File: config.mk
export PLATFORM = ihp-sg13g2
export DESIGN_NAME = cache_mem_arbiter
export DESIGN_NICKNAME = d
export VERILOG_FILES = /design/src/rtl/caches_pkg.sv /design/src/rtl/arb_sat_counter.sv /design/src/rtl/cache_mem_arbiter.sv
export SDC_FILE = /design/constraint.sdc
export NUM_CORES = 1
export LEC_CHECK = 0
export ABC_AREA = 1
export BUFFER_PORTS_ARGS = -buffer_cell sg13g2_buf_1
export CORE_MARGIN = 17
export CORE_UTILIZATION = 41
export CTS_CLUSTER_SIZE = 6
export DETAILED_ROUTE_END_ITERATION = 6
export PLACE_DENSITY = 0.89
export SLEW_MARGIN = 10
export SYNTH_ARGS = -nofsm -noshare
export SYNTH_HDL_FRONTEND = slang
export SYNTH_HIERARCHICAL = 1
export SYNTH_SLANG_ARGS = --single-unit
File: constraint.sdc
create_clock -name CLK -period 2.7 [get_ports CLK]
set_input_delay 0.54 -clock CLK [delete_from_list [all_inputs] [get_ports CLK]]
set_output_delay 0.54 -clock CLK [all_outputs]
set_load 0.02 [all_outputs]
File: src/rtl/caches_pkg.sv
// Shared types for the cache-to-memory interface: data word, RAM handshake
// state and the memory arbiter FSM encoding.
package caches_pkg;

    typedef logic [31:0] word_t;

    typedef enum logic [1:0] {
        FREE   = 2'd0,
        BUSY   = 2'd1,
        ACCESS = 2'd2,
        ERROR  = 2'd3
    } ramstate_t;

    typedef enum logic [1:0] {
        IDLE  = 2'd0,
        DSERV = 2'd1,
        ISERV = 2'd2
    } arb_state_t;

endpackage

File: src/rtl/arb_sat_counter.sv
// Saturating up-counter with synchronous clear. Clear has priority over
// increment; the count holds once it reaches MAX.
module arb_sat_counter #(
    parameter int               WIDTH = 8,
    parameter logic [WIDTH-1:0] MAX   = '1
) (
    input  logic             clk,
    input  logic             rst,
    input  logic             clr,
    input  logic             inc,
    output logic [WIDTH-1:0] cnt
);

    // count register: clear wins, otherwise step until saturated
    always_ff @(posedge clk or posedge rst) begin
        if (rst)
            cnt <= '0;
        else if (clr)
            cnt <= '0;
        else if (inc && (cnt != MAX))
            cnt <= cnt + 1'b1;
    end

endmodule

File: src/rtl/cache_mem_arbiter.sv
// Memory-side responder for the icache/dcache pair. Grants one requester at a
// time onto a single-ported variable-latency RAM. Data has priority; after
// STARVE_LIMIT data grants taken while an instruction fetch waits, the fetch
// is forced through. A service that sees no ACCESS/ERROR for TIMEOUT cycles
// completes as an error.
//
//   state | meaning
//   IDLE  | no RAM strobes, choose the next requester
//   DSERV | dcache request driven to RAM, waiting for ACCESS/ERROR
//   ISERV | icache request driven to RAM, waiting for ACCESS/ERROR
module cache_mem_arbiter
    import caches_pkg::*;
#(
    parameter int STARVE_LIMIT = 4,
    parameter int TIMEOUT      = 64
) (
    input  logic      CLK,
    input  logic      RST,
    input  logic      iREN,
    input  word_t     iaddr,
    input  logic      dREN,
    input  logic      dWEN,
    input  word_t     daddr,
    input  word_t     dstore,
    output logic      iwait,
    output logic      dwait,
    output word_t     iload,
    output word_t     dload,
    output logic      ramREN,
    output logic      ramWEN,
    output word_t     ramaddr,
    output word_t     ramstore,
    input  word_t     ramload,
    input  ramstate_t ramstate,
    output logic      bus_err,
    output logic      proto_err
);

    localparam int TW = (TIMEOUT > 1) ? $clog2(TIMEOUT) : 1;
    localparam int SW = $clog2(STARVE_LIMIT + 1);

    arb_state_t    state, next_state;
    logic [TW-1:0] tcnt;
    logic [SW-1:0] streak;
    logic          t_inc, t_clr, s_inc, s_clr;
    logic          d_req, forced, t_expired;

    assign d_req     = dREN | dWEN;
    assign forced    = iREN && (streak == SW'(STARVE_LIMIT));
    assign t_expired = (tcnt == TW'(TIMEOUT - 1));
    assign t_clr     = (state == IDLE);

    arb_sat_counter #(.WIDTH(TW), .MAX(TW'(TIMEOUT - 1))) u_tcnt (
        .clk (CLK),
        .rst (RST),
        .clr (t_clr),
        .inc (t_inc),
        .cnt (tcnt)
    );

    arb_sat_counter #(.WIDTH(SW), .MAX(SW'(STARVE_LIMIT))) u_streak (
        .clk (CLK),
        .rst (RST),
        .clr (s_clr),
        .inc (s_inc),
        .cnt (streak)
    );

    // state register
    always_ff @(posedge CLK or posedge RST) begin
        if (RST)
            state <= IDLE;
        else
            state <= next_state;
    end

    // sticky flag for a dcache asserting read and write together
    always_ff @(posedge CLK or posedge RST) begin
        if (RST)
            proto_err <= 1'b0;
        else if (dREN && dWEN)
            proto_err <= 1'b1;
    end

    // grant decision, RAM drive and completion; outputs follow cache inputs
    always_comb begin
        next_state = state;
        iwait      = 1'b1;
        dwait      = 1'b1;
        iload      = '0;
        dload      = '0;
        ramREN     = 1'b0;
        ramWEN     = 1'b0;
        ramaddr    = '0;
        ramstore   = '0;
        bus_err    = 1'b0;
        t_inc      = 1'b0;
        s_inc      = 1'b0;
        s_clr      = 1'b0;
        case (state)
            IDLE: begin
                if (d_req && !forced) begin
                    next_state = DSERV;
                    s_inc      = iREN;
                end else if (iREN) begin
                    next_state = ISERV;
                    s_clr      = 1'b1;
                end
                if (!iREN)
                    s_clr = 1'b1;
            end
            DSERV: begin
                if (!d_req) begin
                    next_state = IDLE;
                end else begin
                    ramaddr  = daddr;
                    ramstore = dstore;
                    ramWEN   = dWEN;
                    ramREN   = dREN & ~dWEN;
                    if (ramstate == ACCESS) begin
                        dwait      = 1'b0;
                        dload      = ramload;
                        next_state = IDLE;
                    end else if ((ramstate == ERROR) || t_expired) begin
                        dwait      = 1'b0;
                        bus_err    = 1'b1;
                        next_state = IDLE;
                    end else begin
                        t_inc = 1'b1;
                    end
                end
            end
            ISERV: begin
                if (!iREN) begin
                    next_state = IDLE;
                end else begin
                    ramaddr = iaddr;
                    ramREN  = 1'b1;
                    if (ramstate == ACCESS) begin
                        iwait      = 1'b0;
                        iload      = ramload;
                        next_state = IDLE;
                    end else if ((ramstate == ERROR) || t_expired) begin
                        iwait      = 1'b0;
                        bus_err    = 1'b1;
                        next_state = IDLE;
                    end else begin
                        t_inc = 1'b1;
                    end
                end
            end
            default: next_state = IDLE;
        endcase
    end

endmodule

==> results of run 1 <==
-- synthesized netlist by cell type (2+ instances only) --
cell      number
nand2b_1       2
nor2_1        13
buf_4          5
nor2b_2        2
buf_2          4
nor2_2         2
nor2b_1       35
nand2_1       58
a21oi_1        4
nor3_2        24
inv_2          2
nand2_2        8
nor3_1        46
inv_1         83
o21ai_1       36
buf_1          2
dfrbpq_1      12
buf_8         13
nand3_1       10
-- cells by family (layout without fill, tap and decap cells) --
| kind of cell | count (synthesis) | after routing | share of synthesized area |
|---|---|---|---|
| AOI/OAI and AO/OA | 41 | 41 | 0.0992 |
| DFF | 12 | 12 | 0.155 |
| and+or+nand+nor | 202 | 202 | 0.504 |
| buffers and inverters | 110 | 396 | 0.242 |
-- sequential cells by signal, summed over array words and instances (netlist names) --
| register | count |
|---|---|
| u_streak/cnt | 3 |
| state | 2 |
| u_tcnt/cnt | 6 |
| proto_err | 1 |
-- placed cells by master, fill, tap and decap left out --
cell type | Yosys | routed
nand2_2 | 8 | 8
nand2b_1 | 2 | 2
nor2_1 | 13 | 13
dfrbpq_1 | 12 | 12
nand4_1 | 1 | 1
nor3_1 | 46 | 46
nand2_1 | 58 | 58
nand3_1 | 10 | 10
o21ai_1 | 36 | 36
nor3_2 | 24 | 24
buf_1 | 2 | 307
inv_1 | 83 | 83
nor4_1 | 1 | 1
a21oi_1 | 4 | 4
a21o_1 | 1 | 1
inv_8 | 1 | 1
nor2_2 | 2 | 2
nor2b_2 | 2 | 2
inv_2 | 2 | 2
buf_4 | 5 | 3
nor2b_1 | 35 | 35
-- critical path, delay by kind of cell --
kind | cells | cell delay (ps)
compound gates | 1 | 50
simple gates | 3 | 380
buf+inv | 5 | 710
-- power breakdown --
part / internal (W) / switching (W)
Clock: 0.0000409 / 0.0000361
Combinational: 0.000248 / 0.000554
Sequential: 0.000283 / 0.0000223
Total: 0.000572 / 0.000612
-- final timing paths --
check | start | cells after the start | slack (ps) | end
max | dREN | 9 | 470 | ramaddr[21]
min | proto_err$_DFFE_PP0P_ | 1 | 290 | proto_err$_DFFE_PP0P_
max reg2reg | state[1]$_DFFE_PP0P_ | 11 | 1310 | u_tcnt/cnt[3]$_DFFE_PP0P_
min reg2reg | proto_err$_DFFE_PP0P_ | 1 | 290 | proto_err$_DFFE_PP0P_
max in group asynchronous | RST | 2 | 1940 | u_tcnt/cnt[0]$_DFFE_PP0P_
min in group asynchronous | RST | 2 | 650 | proto_err$_DFFE_PP0P_
-- final cells by class --
cell class / instances / share of cell area
clock buffer: 3 / 0.00774
sequential: 12 / 0.104
inverter: 86 / 0.0861
timing repair buffer: 307 / 0.396
multi-input combinational: 243 / 0.406
-- metrics by stage --
| step | setup WS, ps | power [W] | util |
|---|---|---|---|
| 2_1_floorplan | 1060 | 0.000915 | - |
| 3_3_place_gp | 548 | 0.00108 | 0.644 |
| 4_1_cts | 463 | 0.00119 | 0.649 |
| 6_report | 475 | 0.00118 | 0.649 |
| 5_1_grt | 345 | 0.00127 | 0.649 |
| 3_5_place_dp | 463 | 0.00111 | 0.644 |
-- routing by layer --
metal / share of wire / vias to the layer above / GRT usage / routed length, um
Metal1: - / 1705 / - / -
Metal2: 0.50 / 1440 / 0.307 / 7880
Metal3: 0.46 / 117 / 0.189 / 7250
Metal4: 0.038 / 0 / 0.00165 / 603
Metal5: 0 / - / 0 / 0
==> qor.yml, run 1 <==
endpoint_kind: "output port"
grt_usage: 0.121
routed_wl_um: 15700
synth.ff_latch_count: 12
grt_start_max_net_pins: 9
grt_overflow: 0
worstPathArrival_ps: 1690
synth_area_leaders: "dfrbpq_1 (16%), inv_1 (12%), nand2_1 (11%)"
postCtsResizedCells: 0
grt_antenna_before_repair: 0
path_cells: "buf_1, nor2_1, nor2_2, buf_1, buf_1, buf_1, nand2_1, o21ai_1, buf_1"
gp_congestion: 0.703
fin_nets: 788
syn2layout_area_growth_pct: 48.7
htreeDepth: 1
start_util: 0.437
setup-violations-final: 0
fin_skew_ps: 1.84
max_freq_mhz: 449
core-area_mm2: 0.00867
placed_area_mm2: 0.00558
yosys.area.top_type: "dfrbpq_1"
dp.final_hpwl_um: 14600
synth-main-ff-cell: "dfrbpq_1"
hold_class: "flop to flop"
rsz0062_at_grt: "false"
grt_first_pass_wirelength_um: 23000
wl_per_cell_um: 24.2
drv_fanout: 0
p_leak_nw: 207
syn_area_mm2: 0.00378
clkSinkCount: 12
fp-row-count: 24
multi_input_area_mm2: 0.00228
die_height_um: 130
synth_nets: 500
yosysWarnings: 5
holdWs_ps: 294
startpoint_type: "primary input"
powerDensity_mw_per_mm2: 210
maxSlewViolCount: 0
tightestPinTransition_ps: 246
cts_tree: "built"
ios: 269
port_buffers: 268
path_max_fanout: 8
stdcell_count: 651
num_antenna_cells: 0
crit_slowest_cell: "nor2_2"
synth.distinct_cells: 23
placed_cells: 648
ys_seq_area_frac: 0.155
clk_pin_slew_ps: 40
cp_data_required_time_ps: 2160
cts-root-buf: "buf_4"
first_pass_iters: 5
ff_latch_area_um2: 588
via_per_inst: 5.01
drv_cap: 0
cpPeakStageDelay_ps: 210
worstSetupPathType: "primary input to output port"
ir_drop_uv: 5690
max_slew_margin: 0.902
cts_setup_buffers: 0
fillCellCount: 531
routed-via-count: 3262
n_tap_cell: 0
drtIter0Drc: 234
fin_crit_ps: 2230
clk_latency_ps: 170
clk_path_buf_depth: 2
drc: 0
finalSetupTns_ps: 0
cts_made_buffers: 3
synth_top_area_share: 0.155
die_x_um: 130
synth.avg_cell_area_um2: 10.4
netlist_instances: 365
antenna_left: 0
drive_gt1_frac: 0.0645
hold_viol: 0
die_area_mm2: 0.0169
period_share: 0.824
ctsHoldBuffers: 0
fin_area_mm2: 0.00563
cp_common_cell: "buf_1"
grt_pass1_vias: 2956
outcome: "finished clean"
Note: power is estimated with default switching activity, not from simulation.
==> run 2: changes to the inputs <==
Settings changed: ABC_AREA 1 to 0, CORE_UTILIZATION 41 to 31, PLACE_DENSITY 0.89 to 0.79.
Clock period 2.7 ns to 2 ns, I/O delays scaled along.
==> qor.yml, run 2 <==
synth.distinct_cells: 24
postLayoutSetupSlackWorst_ps: 295
wl_metal4_um: 444
hold_path_depth: 1
grt_first_pass_wirelength_um: 20300
cts_setup_buffers: 0
cts_made_buffers: 3
crit_slowest_cell: "buf_1"
cts-root-buf: "buf_4"
cp_common_cell: "buf_1"
netlist_instances: 300
multi_input_area_mm2: 0.00197
drtIter0Drc: 207
hold_class: "flop to flop"
startpoint_type: "primary input"
synth-main-ff-cell: "dfrbpq_1"
hold_viol: 0
grt_usage: 0.102
die_x_um: 134
finalSetupTns_ps: 0
crit_start: "dWEN"
drc: 0
antenna_left: 0
htreeDepth: 1
die_area_mm2: 0.0179
syn_area_mm2: 0.00309
synthTopCellsByCount: "nor2_1 (71), inv_1 (39), nand2_1 (39), and2_1 (34), a22oi_1 (33)"
yosysWarnings: 5
fillCellCount: 596
ctsHoldBuffers: 0
wl_per_cell_um: 25.1
synth_top_area_share: 0.190
grt_pass1_vias: 2664
worstSetupPathType: "primary input to output port"
powerDensity_mw_per_mm2: 311
die_height_um: 134
clkSinkCount: 12
synth.ff_latch_count: 12
routed-via-count: 2904
clk_latency_ps: 170
synth.avg_cell_area_um2: 10.3
routed-wl-metal3_um: 6790
maxSlewViolCount: 0
drv_fanout: 0
layout_common_cells: "buf_1 (298), nor2_1 (71), inv_1 (39), nand2_1 (39), and2_1 (34)"
port_buffers: 268
syn2layout_area_growth_pct: 62.7
drive_gt1_frac: 0.0172
reg2reg_depth: 7
grt_start_max_net_pins: 9
fin_area_mm2: 0.00503
gp_congestion: 0.612
period_share: 0.852
synth_nets: 435
layout_commonest_cell: "buf_1"
fp-row-count: 25
p_leak_nw: 287
reg2reg_from: "state[1]$_DFFE_PP0P_"
core-area_mm2: 0.00939
outcome: "finished clean"
reg_top3: "u_tcnt/cnt x6, u_streak/cnt x3, state x2"
postCtsResizedCells: 0
r2r_slack_ps: 530
ff_latch_area_um2: 588
drv_cap: 0
grt_overflow: 0
path_max_fanout: 8
critPathBufInv: 5
via_per_inst: 4.98
largest_reg_flops: 6
clk_path_buf_depth: 2
holdWs_ps: 286
cts_tree: "built"
dp.final_hpwl_um: 13400
synth_area_leaders: "dfrbpq_1 (19%), nor2_1 (17%), a22oi_1 (12%)"
rsz0062_at_grt: "false"
worstPathArrival_ps: 1300
min-delay-start: "proto_err$_DFFE_PP0P_"
tightestPinTransition_ps: 261
cpPeakStageDelay_ps: 160
yosys.area.top_type: "dfrbpq_1"
endpoint_kind: "output port"
routed_wl_um: 14600
first_pass_iters: 4
total_power_w: 0.00156
top_register: "u_tcnt/cnt"
dp_slack_ps: 299
n_tap_cell: 0
ios: 269
setup-violations-final: 0
path_cells: "buf_1, nor2_1, nor2_2, buf_4, buf_1, a22oi_1, inv_1, buf_1"
fin_nets: 720
fin_skew_ps: 2.36
ys_seq_area_frac: 0.190
ir_drop_uv: 2470
yosysMostFrequentCell: "nor2_1"
start_util: 0.329
route.layer.metal2.wl_um: 7370
r2r-end: "u_tcnt/cnt[3]$_DFFE_PP0P_"
num_antenna_cells: 0
fin_crit_ps: 1700
max_freq_mhz: 587
cp_data_required_time_ps: 1600
min_to: "proto_err$_DFFE_PP0P_"
path_delay_family: "buffers and inverters"
placed_area_mm2: 0.00498
max_slew_margin: 0.896
grt_antenna_before_repair: 0
clk_pin_slew_ps: 40
-- run 2: worst max path at each step --
| stage | to | cells past startpoint |
|---|---|---|
| after floorplan | dload[11] | 5 |
| after global placement | ramaddr[22] | 8 |
| after detailed placement | ramaddr[31] | 8 |
| after CTS | ramaddr[31] | 8 |
| after global routing | ramaddr[31] | 8 |
| final | ramaddr[31] | 8 |
-- run 2: cell families after synthesis --
kind of cell	after synthesis	share of synthesized area
AO/OA/AOI/OAI	48	0.161
XOR/XNOR	2	0.00940
buffers and inverters	62	0.174
flip-flops	12	0.190
AND/OR/NAND/NOR	176	0.465
-- run 2: metal layers --
| layer | vias up | GRT usage | share of wire |
|---|---|---|---|
| Metal1 | 1524 | - | - |
| Metal2 | 1300 | 0.267 | 0.50 |
| Metal3 | 80 | 0.153 | 0.46 |
| Metal4 | 0 | 0 | 0.030 |
| Metal5 | - | 0 | 0 |
-- run 2: power by group --
part | switching [W] | internal, W
registers | 0.0000285 | 0.000385
logic | 0.000683 | 0.000364
clock network | 0.0000471 | 0.0000551
total | 0.000758 | 0.000804
-- run 2: area by class of cell --
class                           instances  area share
Clock buffer                            3     0.00866
Inverter                               39      0.0422
Multi-Input combinational cell        226       0.391
Sequential cell                        12       0.117
Timing Repair Buffer                  303       0.441
-- run 2: worst register-to-register path, stage by stage, from the launching register on --
cell	delay [ps]
dfrbpq_1	210
nand2b_1	140
or2_1	210
buf_2	140
a21oi_1	160
and3_1	260
a21oi_1	100
nor3_1	120
-- run 2: through the flow --
stage | instances | utilization
finish | 583 | 0.535
global route | 583 | 0.535
CTS | 583 | 0.535
detailed placement | 580 | 0.531
global placement | 580 | 0.531
floorplan | 300 | -
==> run 3: changes to the inputs <==
Settings changed: CORE_MARGIN 17 to 25, CORE_UTILIZATION 31 to 37, PLACE_DENSITY 0.79 to 0.89.
Clock period 2 ns to 2.2 ns, I/O delays scaled along.
==> qor.yml, run 3 (synthesis gave the netlist of run 2 again) <==
outcome: "finished clean"
powerDensity_mw_per_mm2: 288
fin_skew_ps: 2.82
cp_common_cell: "buf_1"
wl_metal4_um: 771
cts_made_buffers: 3
cp_data_required_time_ps: 1760
die_x_um: 141
final_util: 0.634
layout_commonest_cell: "buf_1"
dp.final_hpwl_um: 16300
hold_path_depth: 1
endpoint_kind: "output port"
worstPathArrival_ps: 1410
clk_path_buf_depth: 2
worstSetupPathType: "primary input to output port"
largest_reg_flops: 6
routed_wl_um: 17500
cts_setup_buffers: 0
setup-violations-final: 0
min-delay-start: "proto_err$_DFFE_PP0P_"
routed-via-count: 3026
die_height_um: 141
gp_congestion: 0.758
layout_common_cells: "buf_1 (294), nor2_1 (71), inv_1 (39), nand2_1 (39), and2_1 (34)"
num_antenna_cells: 0
path_delay_family: "buffers and inverters"
grt_start_max_net_pins: 9
fin_nets: 717
rsz0062_at_grt: "false"
ff_latch_area_um2: 588
multi_input_area_mm2: 0.00197
routed-wl-metal3_um: 8780
r2r-end: "u_tcnt/cnt[4]$_DFFE_PP0P_"
htreeDepth: 1
n_tap_cell: 0
clkSinkCount: 12
grt_overflow: 0
drv_cap: 0
fillCellCount: 462
hold_class: "flop to flop"
max_slew_margin: 0.879
fp-row-count: 23
placed_area_mm2: 0.00496
fin_area_mm2: 0.00500
first_pass_iters: 4
holdWs_ps: 286
clk_latency_ps: 170
p_leak_nw: 199
finalSetupTns_ps: 0
grt_antenna_before_repair: 0
grt_first_pass_wirelength_um: 23600
fin_crit_ps: 1850
drive_gt1_frac: 0.0190
antenna_left: 0
drtIter0Drc: 220
maxSlewViolCount: 0
die_area_mm2: 0.0200
min_to: "proto_err$_DFFE_PP0P_"
path_cells: "buf_1, nor2_1, nor2_2, buf_1, buf_1, a22oi_1, inv_1, buf_1"
syn2layout_area_growth_pct: 61.9
path_max_fanout: 8
cts_tree: "built"
top_register: "u_tcnt/cnt"
drc: 0
drv_fanout: 0
max_freq_mhz: 541
grt_pass1_vias: 2698
period_share: 0.841
cpPeakStageDelay_ps: 190
postCtsResizedCells: 0
tightestPinTransition_ps: 304
critPathBufInv: 5
via_per_inst: 5.22
placed_cells: 577
grt_usage: 0.111
crit_slowest_cell: "buf_1"
startpoint_type: "primary input"
reg2reg_from: "state[1]$_DFFE_PP0P_"
port_buffers: 268
route.layer.metal2.wl_um: 7960
clk_pin_slew_ps: 40
reg_top3: "u_tcnt/cnt x6, u_streak/cnt x3, state x2"
stdcell_count: 580
r2r_slack_ps: 770
wl_per_cell_um: 30.2
ios: 269
core-area_mm2: 0.00789
hold_viol: 0
ctsHoldBuffers: 0
start_util: 0.392
reg2reg_depth: 7
cts-root-buf: "buf_4"
ir_drop_uv: 4400
[run 3: through the flow]
step	power (W)	worst slack, ps
after floorplan	0.00106	793
after global placement	0.00131	400
after detailed placement	0.00135	356
after CTS	0.00144	351
after global routing	0.00154	262
final	0.00144	351
[run 3: routing by layer]
metal   vias to the layer above  share of wire  GRT usage
Metal5                        -              0          0
Metal4                        0          0.044    0.00444
Metal3                      134           0.50      0.188
Metal2                     1370           0.45      0.261
Metal1                     1522              -          -
[run 3: worst max path at each step]
stage	startpoint	end	slack (ps)	cells past startpoint
detailed placement	dWEN	dload[6]	360	7
finish	dWEN	ramaddr[31]	350	8
CTS	dWEN	dload[6]	350	7
global route	dWEN	dload[6]	260	7
floorplan	ramstate[1]	dload[11]	790	5
global placement	dWEN	ramaddr[31]	400	8
[run 3: area by class of cell]
class / instances / share of cell area
inverters: 39 / 0.0424
flip-flops and latches: 12 / 0.118
multi-input cells: 226 / 0.393
clock buffers: 3 / 0.00871
repair buffers: 300 / 0.439
[run 3: where the power goes]
group          switching, W  internal, W  total (W)
logic              0.000646     0.000327   0.000974
clock network     0.0000428    0.0000501  0.0000931
registers         0.0000245     0.000350   0.000374
